**config.mk**
```make
export PLATFORM = ihp-sg13g2
export DESIGN_NAME = mux_scan_n
export DESIGN_NICKNAME = d
export VERILOG_FILES = /design/src/rtl/mux_scan_n.sv
export SDC_FILE = /design/constraint.sdc
export NUM_CORES = 1
export LEC_CHECK = 0
export CAP_MARGIN = 20
export CORE_ASPECT_RATIO = 1.75
export CORE_MARGIN = 17
export CORE_UTILIZATION = 40
export CTS_CLUSTER_SIZE = 6
export DETAILED_ROUTE_END_ITERATION = 6
export DONT_BUFFER_PORTS = 1
export MAX_ROUTING_LAYER = Metal4
export PLACE_DENSITY = 0.6
export SETUP_SLACK_MARGIN = 0.2
export SLEW_MARGIN = 20
export SYNTH_ARGS = -nofsm -noshare
export SYNTH_HDL_FRONTEND = slang
export SYNTH_SLANG_ARGS = --single-unit
```
**constraint.sdc**
```tcl
create_clock -name clk -period 1.84 [get_ports clk]
set_clock_uncertainty 0.2 [all_clocks]
set_input_delay 0 -clock clk [delete_from_list [all_inputs] [get_ports clk]]
set_output_delay 0 -clock clk [all_outputs]
set_load 0.02 [all_outputs]
```
**src/rtl/mux_scan_n.sv**
```systemverilog
// Registered N:1 multiplexer with a manual channel select and an auto-scan
// sequencer that holds each channel for DWELL cycles.
module mux_scan_n #(
    parameter int N_CH  = 8,
    parameter int W     = 1,
    parameter int SEL_W = $clog2(N_CH),
    parameter int DWELL = 1
) (
    input  logic                clk,
    input  logic                rst_n,
    input  logic                En,
    input  logic                Mode,
    input  logic [SEL_W-1:0]    Sel,
    input  logic [N_CH*W-1:0]   A,
    output logic [W-1:0]        F,
    output logic [SEL_W-1:0]    Ch,
    output logic                Valid,
    output logic                Wrap,
    output logic                Err
);

    typedef enum logic [1:0] {IDLE, MANUAL, SCAN} state_t;

    localparam logic [SEL_W:0]   NCH_EXT  = (SEL_W+1)'(N_CH);
    localparam logic [SEL_W-1:0] LAST_IDX = SEL_W'(N_CH - 1);
    localparam logic [15:0]      LAST_CNT = 16'(DWELL - 1);

    state_t            state;
    state_t            next_state;
    logic [SEL_W-1:0]  idx;
    logic [15:0]       cnt;

    logic [SEL_W-1:0]  pos_idx;
    logic [15:0]       pos_cnt;
    logic              sel_oob;

    logic [W-1:0]      f_n;
    logic [SEL_W-1:0]  ch_n;
    logic              valid_n;
    logic              wrap_n;
    logic              err_n;
    logic [SEL_W-1:0]  idx_n;
    logic [15:0]       cnt_n;

    function automatic logic [W-1:0] pick(input logic [SEL_W-1:0] i);
        logic [W-1:0] v;
        v = '0;
        for (int k = 0; k < N_CH; k++) begin
            if (i == SEL_W'(k)) begin
                v = A[k*W +: W];
            end
        end
        return v;
    endfunction

    always_ff @(posedge clk) begin
        if (!rst_n) begin
            state <= IDLE;
        end else begin
            state <= next_state;
        end
    end

    always_comb begin
        next_state = state;
        if (!En) begin
            next_state = IDLE;
        end else if (Mode) begin
            next_state = SCAN;
        end else begin
            next_state = MANUAL;
        end
    end

    assign sel_oob = ({1'b0, Sel} >= NCH_EXT);

    // idx/cnt name the scan position currently on the outputs; only a cycle
    // already in SCAN advances it, so resuming from IDLE re-shows the frozen one.
    always_comb begin
        pos_idx = idx;
        pos_cnt = cnt;
        if (state == SCAN) begin
            if (cnt == LAST_CNT) begin
                pos_cnt = '0;
                pos_idx = (idx == LAST_IDX) ? '0 : idx + 1'b1;
            end else begin
                pos_cnt = cnt + 16'd1;
            end
        end

        f_n     = F;
        ch_n    = Ch;
        err_n   = Err;
        valid_n = 1'b0;
        wrap_n  = 1'b0;
        idx_n   = idx;
        cnt_n   = cnt;

        case (next_state)
            MANUAL: begin
                f_n     = sel_oob ? '0 : pick(Sel);
                ch_n    = Sel;
                err_n   = sel_oob;
                valid_n = 1'b1;
                idx_n   = '0;
                cnt_n   = '0;
            end
            SCAN: begin
                f_n     = pick(pos_idx);
                ch_n    = pos_idx;
                err_n   = 1'b0;
                valid_n = 1'b1;
                wrap_n  = (pos_idx == LAST_IDX) && (pos_cnt == LAST_CNT);
                idx_n   = pos_idx;
                cnt_n   = pos_cnt;
            end
            default: begin
            end
        endcase
    end

    always_ff @(posedge clk) begin
        if (!rst_n) begin
            F     <= '0;
            Ch    <= '0;
            Valid <= 1'b0;
            Wrap  <= 1'b0;
            Err   <= 1'b0;
            idx   <= '0;
            cnt   <= '0;
        end else begin
            F     <= f_n;
            Ch    <= ch_n;
            Valid <= valid_n;
            Wrap  <= wrap_n;
            Err   <= err_n;
            idx   <= idx_n;
            cnt   <= cnt_n;
        end
    end

endmodule

```
**ihp-sg13g2_excerpts/config.mk**
```make
# Excerpt of ihp-sg13g2/config.mk
# The design's config.mk overrides what is set with ?=.
export DONT_USE_CELLS += \
sg13g2_lgcp_1 \
sg13g2_sighold \
sg13g2_slgcp_1 \
sg13g2_dfrbp_2
export CORE_MARGIN ?= 17.5
export PLACE_DENSITY ?= 0.65
export MIN_ROUTING_LAYER    ?= Metal2
export MAX_ROUTING_LAYER    ?= Metal5
```
**ihp-sg13g2_excerpts/tech.lef**
```lef
# Excerpt of ihp-sg13g2/lef/sg13g2_tech.lef
LAYER Metal2
  TYPE ROUTING ;
  DIRECTION VERTICAL ;
  PITCH 0.48 ;
  WIDTH 0.20 ;
END Metal2
LAYER Metal3
  TYPE ROUTING ;
  DIRECTION HORIZONTAL ;
  PITCH 0.42 ;
  WIDTH 0.20 ;
END Metal3
LAYER Metal4
  TYPE ROUTING ;
  DIRECTION VERTICAL ;
  PITCH 0.48 ;
  WIDTH 0.20 ;
END Metal4
LAYER Metal5
  TYPE ROUTING ;
  DIRECTION HORIZONTAL ;
  PITCH 0.42 ;
  WIDTH 0.20 ;
END Metal5
# Excerpt of ihp-sg13g2/lef/sg13g2_stdcell.lef
SITE CoreSite
  CLASS CORE ;
  SIZE 0.48 BY 3.78 ;
END CoreSite
```
**ihp-sg13g2_excerpts/setRC.tcl**
```tcl
# Excerpt of ihp-sg13g2/setRC.tcl
# kohm/um and pF/um, for estimates until the routed wires are extracted.
set_layer_rc -layer Metal2 -resistance 2.53519E-03 -capacitance 1.69121E-04
set_layer_rc -layer Metal3 -resistance 1.54329E-03 -capacitance 1.82832E-04
set_layer_rc -layer Metal4 -resistance 6.31424E-04 -capacitance 1.66454E-04
set_layer_rc -layer Metal5 -resistance 6.84051E-04 -capacitance 8.57431E-05
set_wire_rc -signal -resistance 2.07259E-03 -capacitance 1.73072E-04
set_wire_rc -clock -resistance 2.48603E-03 -capacitance 1.44812E-04
```
**ihp-sg13g2_excerpts/cells.lib**
```liberty
/* Excerpt of the cell library that the flow read, with its values unchanged. It holds, for a
   selection of cell families, the type with the most total area after synthesis (run 1). It also
   covers part of the worst setup path after synthesis (run 1). Delay tables are given for some arcs
   of that path, cut to the rows and columns near its slews and loads. Where several tables fit an
   arc's edges, the slowest sets its delay; tables that set no delay on this path are left out.
   Other cells, attributes and tables are omitted. */
/* ihp-sg13g2/lib/sg13g2_stdcell_typ_1p20V_25C.lib */
library (sg13g2_stdcell_typ_1p20V_25C) {
  delay_model : table_lookup;
  capacitive_load_unit (1,pf);
  leakage_power_unit : "1pW";
  time_unit : "1ns";
  voltage_unit : "1V";
  input_threshold_pct_fall : 50;
  input_threshold_pct_rise : 50;
  nom_temperature : 25;
  nom_voltage : 1.2;
  output_threshold_pct_fall : 50;
  output_threshold_pct_rise : 50;
  slew_lower_threshold_pct_fall : 20;
  slew_lower_threshold_pct_rise : 20;
  slew_upper_threshold_pct_fall : 80;
  slew_upper_threshold_pct_rise : 80;
  operating_conditions (sg13g2_stdcell_typ_1p20V_25C) {
    process : 1;
    temperature : 25;
    voltage : 1.2;
  }
  lu_table_template (TIMING_DELAY_7x7ds1) {
    variable_1 : input_net_transition;
    variable_2 : total_output_net_capacitance;
  }
  cell (sg13g2_a21o_1) {
    area : 12.7008;
    pin (X) {
      direction : "output";
      function : "((A1*A2)+B1)";
      timing () {
        related_pin : "A2";
        timing_sense : positive_unate;
        timing_type : combinational;
        when : "!B1";
        cell_fall (TIMING_DELAY_7x7ds1) {
          index_1 ("0.0186, 0.0966");
          index_2 ("0.001, 0.0234, 0.039");
          values ( \
            "0.100553, 0.165033, 0.201213", \
            "0.131804, 0.196942, 0.23306" \
          );
        }
      }
    }
    pin (A1) {
      direction : "input";
      capacitance : 0.00271758;
    }
    pin (A2) {
      direction : "input";
      capacitance : 0.00280734;
    }
    pin (B1) {
      direction : "input";
      capacitance : 0.00263163;
    }
  }
  cell (sg13g2_a21oi_1) {
    area : 9.072;
    cell_leakage_power : 114.477;
    pin (Y) {
      direction : "output";
      function : "!((A1*A2)+B1)";
    }
    pin (A1) {
      direction : "input";
      capacitance : 0.00301392;
    }
    pin (A2) {
      direction : "input";
      capacitance : 0.00304949;
    }
    pin (B1) {
      direction : "input";
      capacitance : 0.00287829;
    }
  }
  cell (sg13g2_and4_1) {
    area : 14.5152;
    pin (X) {
      direction : "output";
      function : "(A*B*C*D)";
      timing () {
        related_pin : "D";
        timing_sense : positive_unate;
        timing_type : combinational;
        cell_rise (TIMING_DELAY_7x7ds1) {
          index_1 ("0.0966, 0.174");
          index_2 ("0.001, 0.0234");
          values ( \
            "0.167619, 0.250848", \
            "0.188147, 0.272422" \
          );
        }
      }
    }
    pin (A) {
      direction : "input";
      capacitance : 0.00236977;
    }
    pin (B) {
      direction : "input";
      capacitance : 0.00249579;
    }
    pin (C) {
      direction : "input";
      capacitance : 0.00249119;
    }
    pin (D) {
      direction : "input";
      capacitance : 0.00249915;
    }
  }
  cell (sg13g2_buf_8) {
    area : 23.5872;
    pin (X) {
      direction : "output";
      function : "A";
      timing () {
        related_pin : "A";
        timing_sense : positive_unate;
        timing_type : combinational;
        cell_rise (TIMING_DELAY_7x7ds1) {
          index_1 ("0.0186, 0.0966, 0.174");
          index_2 ("0.001, 0.1872");
          values ( \
            "0.0558704, 0.128711", \
            "0.0936785, 0.167695", \
            "0.118276, 0.194256" \
          );
        }
      }
    }
    pin (A) {
      direction : "input";
      capacitance : 0.00856578;
    }
  }
  cell (sg13g2_dfrbpq_1) {
    area : 48.9888;
    cell_leakage_power : 510.516;
    pin (Q) {
      direction : "output";
      function : "IQ";
      timing () {
        related_pin : "CLK";
        timing_sense : non_unate;
        timing_type : rising_edge;
        cell_fall (TIMING_DELAY_7x7ds1) {
          index_1 ("0.0186, 0.0966, 0.174");
          index_2 ("0.001, 0.0234");
          values ( \
            "0.154285, 0.209118", \
            "0.191894, 0.246853", \
            "0.217177, 0.272107" \
          );
        }
      }
    }
    pin (CLK) {
      direction : "input";
      capacitance : 0.00276968;
    }
    pin (D) {
      direction : "input";
      capacitance : 0.00141962;
    }
    pin (RESET_B) {
      direction : "input";
      capacitance : 0.00508666;
    }
    ff (IQ,IQN) {
      clear : "RESET_B'";
      clocked_on : "CLK";
      next_state : "D";
    }
  }
  cell (sg13g2_nand3_1) {
    area : 9.072;
    cell_leakage_power : 87.1848;
    pin (Y) {
      direction : "output";
      function : "!(A*B*C)";
    }
    pin (A) {
      direction : "input";
      capacitance : 0.00287977;
    }
    pin (B) {
      direction : "input";
      capacitance : 0.00300949;
    }
    pin (C) {
      direction : "input";
      capacitance : 0.00297917;
    }
  }
  cell (sg13g2_nor2_1) {
    area : 7.2576;
    cell_leakage_power : 82.9235;
    pin (Y) {
      direction : "output";
      function : "!(A+B)";
    }
    pin (A) {
      direction : "input";
      capacitance : 0.00304068;
    }
    pin (B) {
      direction : "input";
      capacitance : 0.00291906;
    }
  }
  cell (sg13g2_nor4_2) {
    area : 21.7728;
    pin (Y) {
      direction : "output";
      function : "!(A+B+C+D)";
      timing () {
        related_pin : "B";
        timing_sense : negative_unate;
        timing_type : combinational;
        cell_rise (TIMING_DELAY_7x7ds1) {
          index_1 ("0.0186, 0.0966");
          index_2 ("0.001, 0.0468");
          values ( \
            "0.106402, 0.381209", \
            "0.131772, 0.407908" \
          );
        }
      }
    }
    pin (A) {
      direction : "input";
      capacitance : 0.00575888;
    }
    pin (B) {
      direction : "input";
      capacitance : 0.00571716;
    }
    pin (C) {
      direction : "input";
      capacitance : 0.00567206;
    }
    pin (D) {
      direction : "input";
      capacitance : 0.00553397;
    }
  }
  cell (sg13g2_o21ai_1) {
    area : 9.072;
    cell_leakage_power : 126.64;
    pin (Y) {
      direction : "output";
      function : "!((A1+A2)*B1)";
    }
    pin (A1) {
      direction : "input";
      capacitance : 0.00337155;
    }
    pin (A2) {
      direction : "input";
      capacitance : 0.0033406;
    }
    pin (B1) {
      direction : "input";
      capacitance : 0.00320963;
    }
  }
}
```
; ---- Word level (Yosys, flattened, before mapping)
; Index checks and enable logic that the tools add are counted.
[totals]
regBits = 27
latchBits = 0
ram_bits = 0
rom_bits = 0
output_inout_bits = 7
word_cells = 63
n_memories = 0
[classes]
add_sub_neg = 2
multipliers = 0
div = 0
magnitude_cmp = 0
n_eq_ne = 18
shifts = 0
n_mux = 28
bitwise_logic = 0
reduce_logical = 8
[ops]
columns = operator, count
row1 = zero test 16 bit, 2
row2 = 2-to-1 mux 16 bit, 2
row3 = one-hot mux 16 bit (2 select lines), 1
row4 = "equality test 3 bit, second input constant", 9
row5 = 2-to-1 mux 1 bit, 17
row6 = "adder 16 x 1 -> 16 bit, second input constant", 1
row7 = "equality test 3 x 2 -> 1 bit, second input constant", 4
row8 = one-hot mux 3 bit (2 select lines), 2
row9 = 2-to-1 mux 3 bit, 3
row10 = "equality test 3 x 1 -> 1 bit, second input constant", 2
row11 = zero test 3 bit, 2
row12 = "equality test 2 bit, second input constant", 2
row13 = 2-to-1 mux 2 bit, 2
row14 = "adder 3 x 1 -> 3 bit, second input constant", 1
row15 = "equality test 2 x 1 -> 1 bit, second input constant", 1
row16 = one-hot mux 1 bit (2 select lines), 1
row17 = AND reduction 2 bit, 1
row18 = nonzero test 2 bit, 1
row19 = OR reduction 2 bit, 1
row20 = logical AND 1 bit, 1

; ---- Logic depth before layout (Yosys ltp)
; Gate-level depths: netlist (run 1).
[depth]
ltp_word = 14
mapped_depth = 7
ltp_nobuf = 6

; ---- Worst setup path after synthesis (run 1)
; No wires, ideal clock.
[synth_path]
path_type = register to register
from = register cnt[11]
to = register Ch[2]
setup_ns = 0.124
arrival_ns = 1.152
required_ns = 1.516
setup_slack_ns = 0.364
stages_incl_launch_ff = 8
path_cell_list = dfrbpq_1 nor4_2 and4_1 buf_8 nand4_1 xnor2_1 a21o_1 a21oi_2
[synth_via]
elab_chain_len = 4
[synth_rtl]
columns = element, line
row1 = from (decl), 31  ; logic [15:0] cnt;
row2 = from (signal assigned), 138  ; cnt <= cnt_n;
row3 = zero test 16 bit, 83  ; if (cnt == LAST_CNT) begin
row4 = 2-to-1 mux 3 bit, 83
row5 = 2-to-1 mux 3 bit, 82  ; if (state == SCAN) begin
row6 = one-hot mux 3 bit (2 select lines), 99  ; case (next_state)
row7 = to (signal assigned), 133  ; Ch <= ch_n;
row8 = to (decl), 16  ; output logic [SEL_W-1:0] Ch,
; No other way between the ends.
; A chain may end at the register's enable or synchronous reset.

; ---- Worst setup path in the final report (run 1)
[layout_path]
from = register cnt[2]
to = register F
[layout_via]
elab_chain_len = 13
word_cells_on_any_way = 20
[layout_rtl]
columns = element, line
row1 = zero test 16 bit *, 83
row2 = 2-to-1 mux 3 bit *, 83
row3 = 2-to-1 mux 3 bit *, 82
row4 = zero test 3 bit, 49  ; if (i == SEL_W'(k)) begin
row5 = 2-to-1 mux 1 bit (7 in series), 49
row6 = 2-to-1 mux 1 bit *, 49
row7 = one-hot mux 1 bit (2 select lines) *, 99
row8 = to (signal assigned), 132  ; F <= f_n;
row9 = to (decl), 15  ; output logic [W-1:0] F,
; Mark *: on every way between the ends. The rest lies on a longest branch, timed or not.

; ---- Cells and area after synthesis (run 1), for the excerpt's cell types
[synth_cell_usage]
columns = cell, count, total_area_um2
row1 = dfrbpq_1, 27, 1322.7
row2 = nor2_1, 36, 261.3
row3 = o21ai_1, 26, 235.9
row4 = a21oi_1, 21, 190.5
row5 = nand3_1, 14, 127.0
row6 = nor4_2, 3, 65.3
row7 = a21o_1, 4, 50.8
row8 = and4_1, 2, 29.0
row9 = buf_8, 1, 23.6
row10 = types not in the excerpt (26), 101, 1028.3
row11 = total, 235, 3334.4

; ---- Worst setup path after synthesis (run 1), arc by arc
; No wires, ideal clock.
[synth_launch]
path_type = register to register
launch_clock_arrival_ns = 0.0000
[synth_arcs]
columns = cell, arc, edges, input_transition_ns, fanout, load_pF, cell_delay_ns, out_arrival_ns
row1 = dfrbpq_1, CLK->Q, rise->fall, 0.0000, 6, 0.0204, 0.1927, 0.1927
row2 = nor4_2, B->Y, fall->rise, 0.0700, 3, 0.0083, 0.1668, 0.3595
row3 = and4_1, D->X, rise->rise, 0.1338, 1, 0.0087, 0.2063, 0.5658
row4 = buf_8, A->X, rise->rise, 0.0612, 8, 0.0243, 0.0857, 0.6515
row5 = nand4_1, D->Y, rise->fall, 0.0275, 4, 0.0131, 0.1821, 0.8336
row6 = xnor2_1, B->Y, fall->fall, 0.1814, 1, 0.0028, 0.1336, 0.9672
row7 = a21o_1, A2->X, fall->fall, 0.0464, 1, 0.0060, 0.1261, 1.0933
row8 = a21oi_2, A2->Y, fall->rise, 0.0364, 1, 0.0014, 0.0585, 1.1518
[synth_path_end]
arrival_ns = 1.1518
required_ns = 1.5157
setup_slack_ns = 0.3638

==> results of run 1 <==
## layout by cell type, fill, tap and decap left out, drive strengths merged
cell type / netlist / final
a221oi: 3 / 3
nor2: 36 / 36
nand4: 8 / 8
tiehi: 1 / 27
a21oi: 22 / 22
tielo: 1 / 1
or4: 1 / 1
dlygate4sd3: 0 / 17
dfrbpq: 27 / 27
nand3: 14 / 14
nand2: 7 / 7
a22oi: 12 / 12
nand3b: 4 / 4
nor4: 4 / 4
or3: 1 / 1
mux2: 2 / 2
mux4: 2 / 2
and4: 2 / 2
nand2b: 6 / 6
and2: 10 / 10
xor2: 1 / 1
or2: 3 / 3
buf: 15 / 29
nor2b: 2 / 2
a21o: 4 / 4
xnor2: 2 / 2
nor3: 5 / 5
and3: 2 / 2
o21ai: 26 / 26
inv: 12 / 13
## through the flow
stage | total power [µW] | util (%) | instance area [µm²]
6_report | 1140 | 49.0 | 3940
4_1_cts | 1150 | 48.1 | 3870
2_1_floorplan | 883 | - | 3520
3_5_place_dp | 893 | 43.5 | 3500
3_3_place_gp | 893 | 43.5 | 3500
5_1_grt | 1190 | 49.0 | 3940
## layer usage
layer	vias up	global-route usage, %	wire [µm]	share of wire, %
Metal5	-	-	0	0
Metal4	0	0.398	438	6.2
Metal3	54	7.31	2480	35
Metal2	827	19.1	4120	59
Metal1	950	-	-	-
## report_power, final
group | switching [µW] | internal (µW)
clock network | 128 | 102
registers | 9.84 | 802
logic | 56.4 | 45.9
## layout make-up
cell class	count	area share, %
Multi-Input combinational cell	179	45.8
Sequential cell	27	33.6
Timing Repair Buffer	41	11.8
Tie cell	28	5.16
Clock buffer	5	1.84
Inverter	12	1.66
Clock inverter	1	0.138
## final timing paths
path,endpoint,from,depth (start not counted),slack (ns)
hold / removal,F,Sel[0],5,0.03
setup reg to reg,F,cnt[2],6,0.28
setup / recovery,F,cnt[2],6,0.28
hold reg to reg,cnt[15],cnt[15],2,0.15
## registers in the layout, indices dropped and copies added, names as in the netlist
register / flops
Ch: 3
cnt: 16
F: 1
state: 2
Wrap: 1
Valid: 1
idx: 3
## cells by family after synthesis
group | after synthesis
AOI/OAI and AO/OA | 67
and+or+nand+nor | 105
DFF | 27
muxes | 4
other | 2
buffers and inverters | 27
xor gates and xnor gates | 3
## critical path, cell delays in order, from the launching register on
cell,delay (ns)
dfrbpq_1,0.22
nor4_2,0.16
nand4_1,0.21
nor2_1,0.19
a221oi_1,0.13
or4_1,0.22
o21ai_1,0.09
## repair_timing
action,CTS,global route
setup buffers,1,4
gates resized for setup,0,4
endpoints found under the setup margin,3,11
pin swaps,2,3
endpoints found under the hold margin,26,0
hold buffers,17,0
==> key figures, run 1 <==
Timing
  – # setup viols final: 0
  – Fin. Hold Viols: 0
  – RSZ-0062 raised after global routing: true
  – Final WS setup: 0.279 ns
  – Fin. max-slew vios: 0
  – WHS: 0.0308 ns
  – Fin crit share: a little over four fifths
  – Max Fclk: 0.641 GHz
  – Setup TNS: 0 ns
  – Tmin final: approximately 1.6 ns
  – Slew at the pin with the worst max-slew slack: 0.289 ns
  – Headroom to the max-slew limit: about 88%
  – Max-fanout violation count: 0

Floorplan
  – Die Wd: 103 µm
  – Die height: 155 µm
  – DIE AREA: 15900 µm²
  – Row count: 31
  – Initial Utilization: 41.5%
  – Core box area: 8040 µm²
  – Tapcells: 0
  – I/O pins: 22

Yosys
  – Synth cell types: 35
  – Synth warnings: 1
  – Mux contribution to synthesized area: 3.37%
  – Syn avg cell area: 14.2 µm²
  – Yosys reg bits: 27
  – Seq/Total Area, Yosys: ~40%
  – Most used DFF post-synth: dfrbpq_1
  – Area contributors post-synth: dfrbpq_1 40%, nor2_1 7.8%, o21ai_1 7.1%, a21oi_1 5.7%, a22oi_1 3.9%
  – Share of the synthesized area in the top cell type: between 30% and 40%
  – Xor and xnor area share after synthesis: under 10%
  – Most frequent cell after synthesis: nor2_1
  – Synth area leader: dfrbpq_1
  – Simple-Gate Fraction of Synth Area: 29.2%
  – Largest family of logic cells by synthesized area: simple AND/OR/NAND/NOR gates
  – Post-synthesis compound-gate area fraction: 20.0%
  – Cell Area, Synth: 3330 µm²
  – Top post-synthesis cells by count: 36 x nor2_1, 27 x dfrbpq_1, 26 x o21ai_1
  – Post-Synthesis Cells: between 200 and 250

GRT
  – Initial antenna violation count: 0
  – First-pass GRT wire length: 11.1 mm
  – Number of global-route vias before repair: 1742
  – Largest net degree at the start of global routing: 17
  – GRT overflow: 0
  – Total Routing Usage GR: roughly 8.8%

Cells and area
  – Area of the multi-input gates: 1810 µm²
  – N_diodes: 0
  – FILL cells: between 500 and 600
  – Nets@finish: 309
  – Final Non-Filler Cells: between 200 and 300
  – Share of layout cells above drive strength 1: around 5.8%
  – Reg area: 1320 µm²
  – Area growth, synth to finish: 18.2%

Route
  – Routed WL per cell: between 20 and 25 µm
  – Remaining DRCs: 0
  – Vias per cell: 6.25
  – Drt first pass iters: 4
  – Starting DRT DRC Count: 125
  – DRT Wirelength: 7.04 mm
  – Vias: 1831
  – Final ANT Viol Nets: 0

Placement
  – Post-DP HPWL: 5.21 mm
  – Port bufs: 0
  – Cells after DPL: 261
  – Placer Congestion: 0.552
  – Setup WS pre-CTS: between 0.15 and 0.2 ns

Critical path
  – Worst EP required: 1.70 ns
  – Worst path arrival time: 1.43 ns
  – Worst Setup Start Kind: flip-flop
  – Crit Path Category: reg2reg
  – Worst setup EP type: flip-flop
  – Crit Path Max Fanout: 5

Clocking
  – Clock transition at path regs: 0.05 ns
  – Num CTS Buffers: 5
  – CTS H-tree lvls: 2
  – Root Buffer: buf_4
  – CTS max path bufs: 2
  – Clock sink count: 27
  – Clk Latency, worst-skew pair: 0.19 ns
  – CTS tree: done

Outcome
  – Status: finished clean

Hold path
  – Worst min-delay path category: in2reg

Flow run
  – Max-capacitance violation count: 0

Pwr
  – P per Cell Area: between 200 and 300 nW/µm²
  – Peak VDD IR: 4690 µV
  – Static leakage: 0.268 µW
Note: power is estimated with default switching activity, not from simulation.
==> inputs of run 2 (changes only) <==
--- a/config.mk
+++ b/config.mk
@@ -13,7 +13,7 @@
 export DETAILED_ROUTE_END_ITERATION = 6
 export DONT_BUFFER_PORTS = 1
 export MAX_ROUTING_LAYER = Metal4
-export PLACE_DENSITY = 0.6
+export PLACE_DENSITY = 0.62
 export SETUP_SLACK_MARGIN = 0.2
 export SLEW_MARGIN = 20
 export SYNTH_ARGS = -nofsm -noshare
==> constraint.sdc (replaced) <==
create_clock -name clk -period 1.35 [get_ports clk]
set_clock_uncertainty 0.2 [all_clocks]
set_input_delay 0 -clock clk [delete_from_list [all_inputs] [get_ports clk]]
set_output_delay 0 -clock clk [all_outputs]
set_load 0.02 [all_outputs]
==> run 2 against run 1 <==
The run now ends with negative setup slack unresolved. Final cell count increased by 18%. Sequential power up 37%. Total power grew 40%. Setup slack worse by 0.46 ns. Sequential share of layout area decreased by 4.0 points. Critical path depth increased by 2. Core utilization up 7.3 points. First-iteration DRC count increased by 80%. Critical path type unchanged. Routed wire length up 16%. Clock power up 46%. Non-clock buffer count grew 50. Largest cell class unchanged.
==> key figures, run 2 (synthesized netlist as in run 1, its figures left out) <==
Outcome
  – Status: finished with violations
  – Failing checks: negative setup slack

Cells and area
  – Commonest non-fill, non-tap cell in the layout: buf_1
  – Final Util: 56.3% (+7.3 points)
  – Final Cell Area: 4530 µm² (+15%)
  – Nets@finish: 359 (+16%)
  – N_diodes: 0 (unchanged)
  – Share of layout cells above drive strength 1: 17.1% (+11 points)
  – Final Non-Filler Cells: 345 (+18%)
  – Max reg flops: 16 (unchanged)
  – Reg with most FFs: cnt
  – Biggest regs: cnt (16), Ch (3), idx (3)
  – Commonest non-fill, non-tap cells in the layout: 51 x buf_1, 31 x nor2_1, 27 x tiehi
  – Area growth, synth to finish: 35.9%

Timing
  – Max-fanout violation count: 0 (unchanged)
  – Slew at the pin with the worst max-slew slack: 0.227 ns (-0.0617 ns)
  – RSZ-0062 raised after global routing: true
  – # setup viols final: 10 (+10)
  – Fin. max-slew vios: 0 (unchanged)
  – Max Fclk: 0.654 GHz (+2.1%)
  – Fin crit share: 113% (+28 points)
  – Headroom to the max-slew limit: 90.9% (+2.5 points)
  – Tmin final: 1.53 ns (-0.0317 ns)
  – Final WS setup: -0.179 ns (-0.458 ns)
  – Fin. Hold Viols: 0 (unchanged)

Hold path
  – Worst min-delay path category: in2reg
  – Hold Path Cell Cnt: 2 (-3)
  – Hold Path End: state[0]
  – Hold path startpoint: Mode

Placement
  – Post-DP HPWL: 5.96 mm (+14%)
  – Placed Instance Area: 3820 µm² (+9.1%)
  – Placer Congestion: 0.622 (+13%)
  – Cells after DPL: 298 (+14%)
  – Setup WS pre-CTS: -0.159 ns (-0.354 ns)
  – Port bufs: 0 (unchanged)

Clocking
  – Clock transition at path regs: 0.05 ns (about the same)
  – Clk Latency, worst-skew pair: 0.20 ns (about the same)
  – CTS max path bufs: 2 (unchanged)
  – Root Buffer: buf_4
  – CTS H-tree lvls: 2 (unchanged)
  – Clock sink count: 27 (unchanged)
  – Num CTS Buffers: 5 (unchanged)
  – CTS tree: done

Pwr
  – Static leakage: 0.237 µW (-12%)
  – P per Cell Area: 355 nW/µm² (+22%)
  – Tot Pwr: 1610 µW (+40%)
  – Peak VDD IR: 3100 µV (-34%)

Floorplan
  – Row count: 31 (unchanged)
  – Die height: 155 µm (unchanged)
  – Die Wd: 103 µm (unchanged)
  – Initial Utilization: 41.5% (unchanged)
  – DIE AREA: 15900 µm² (unchanged)
  – Tapcells: 0 (unchanged)
  – Core box area: 8040 µm² (unchanged)
  – I/O pins: 22 (unchanged)

GRT
  – Initial antenna violation count: 0 (unchanged)
  – Total Routing Usage GR: 10.3% (+1.5 points)
  – First-pass GRT wire length: 12.9 mm (+17%)
  – Largest net degree at the start of global routing: 16 (-1)
  – Number of global-route vias before repair: 1966 (+13%)
  – GRT overflow: 0 (unchanged)

Critical path
  – Slowest stage cell, crit path: and4_2
  – Reg2reg setup slack: -0.18 ns (-0.46 ns)
  – Worst path arrival time: 1.40 ns (-0.03 ns)
  – Worst setup EP type: flip-flop
  – CP max stage delay: 0.26 ns (+0.04 ns)
  – Reg2Reg Launch Point: cnt[15]
  – Worst Setup Start Kind: flip-flop
  – Worst Reg2Reg Path Length in Cells: 8 (+2)
  – Crit Path Max Fanout: 5 (unchanged)
  – Worst EP required: 1.22 ns (-0.48 ns)
  – Most used cell, CP: o21ai_1
  – Reg-to-Reg End: F
  – Worst path cell trace: nor4_2, and4_2, buf_8, nand3b_1, buf_1, a21oi_1, o21ai_1, o21ai_1
  – Crit Path Category: reg2reg

Route
  – Drt first pass iters: 4 (unchanged)
  – Starting DRT DRC Count: 225 (+80%)
  – DRT Wirelength: 8.15 mm (+16%)
  – Vias: 2110 (+15%)
  – Routed WL per cell: 23.6 µm (-1.7%)
  – Vias per cell: 6.12 (-2.1%)
  – Final ANT Viol Nets: 0 (unchanged)
  – Remaining DRCs: 0 (unchanged)

Flow run
  – Max-capacitance violation count: 0 (unchanged)
==> run 2: cell count changes in the layout (fill, tap and decap cells not counted), sizes merged <==
cell | before | now
buf | 29 | 80
dlygate4sd3 | 17 | 18
==> run 2: metal layers <==
layer / up-vias / wire length [µm] / global-route usage (%)
Metal1: 1052 / - / -
Metal2: 945 / 4430 / 22.7
Metal3: 113 / 2670 / 7.76
Metal4: 0 / 1050 / 1.29
Metal5: - / 0 / -
==> run 2: final cells by class <==
class / instances / area [µm²]
flip-flops and latches: 27 / 1340
fillers: 484 / 3510
inverters: 12 / 72.6
tie cells: 28 / 203
clock inverters: 1 / 5.44
clock buffers: 7 / 87.1
repair buffers: 91 / 967
multi-input cells: 179 / 1850
==> run 2: timing repair <==
item	4_1_cts	5_1_grt
endpoints found under the hold margin	26	8
cloned	0	0
hold buffers	18	1
endpoints found under the setup margin	23	25
resized for setup	11	29
setup buffers	12	4
pin swaps	26	17
==> run 2: worst max-delay path by stage <==
stage,start,to,slack (ns)
global route,cnt[15],F,-0.23
global placement,cnt[15],F,-0.16
CTS,cnt[13],F,-0.13
detailed placement,cnt[15],F,-0.16
finish,cnt[15],F,-0.18
floorplan,cnt[13],Ch[2],-0.05
==> run 2: worst max-delay path, delay by kind of cell, from the launching register on <==
family          cells  cell delay (ns)
flops               1             0.20
compound gates      3             0.19
simple gates        3             0.60
buf+inv             2             0.20
==> run 2: power breakdown <==
part,internal (µW),switching [µW],total [µW]
Combinational,79.2,85.7,165
Clock,156,179,335
Sequential,1090,12.0,1110
Total,1330,277,1610
==> run 2: through the flow <==
stage / hold WS, ns / TNS (ns)
after global placement: -0.115 / -0.703
after CTS: 0.0108 / -1.55
final: 0.0430 / -1.06
after floorplan: -0.113 / -0.140
after global routing: 0.0335 / -2.44
after detailed placement: -0.116 / -0.775
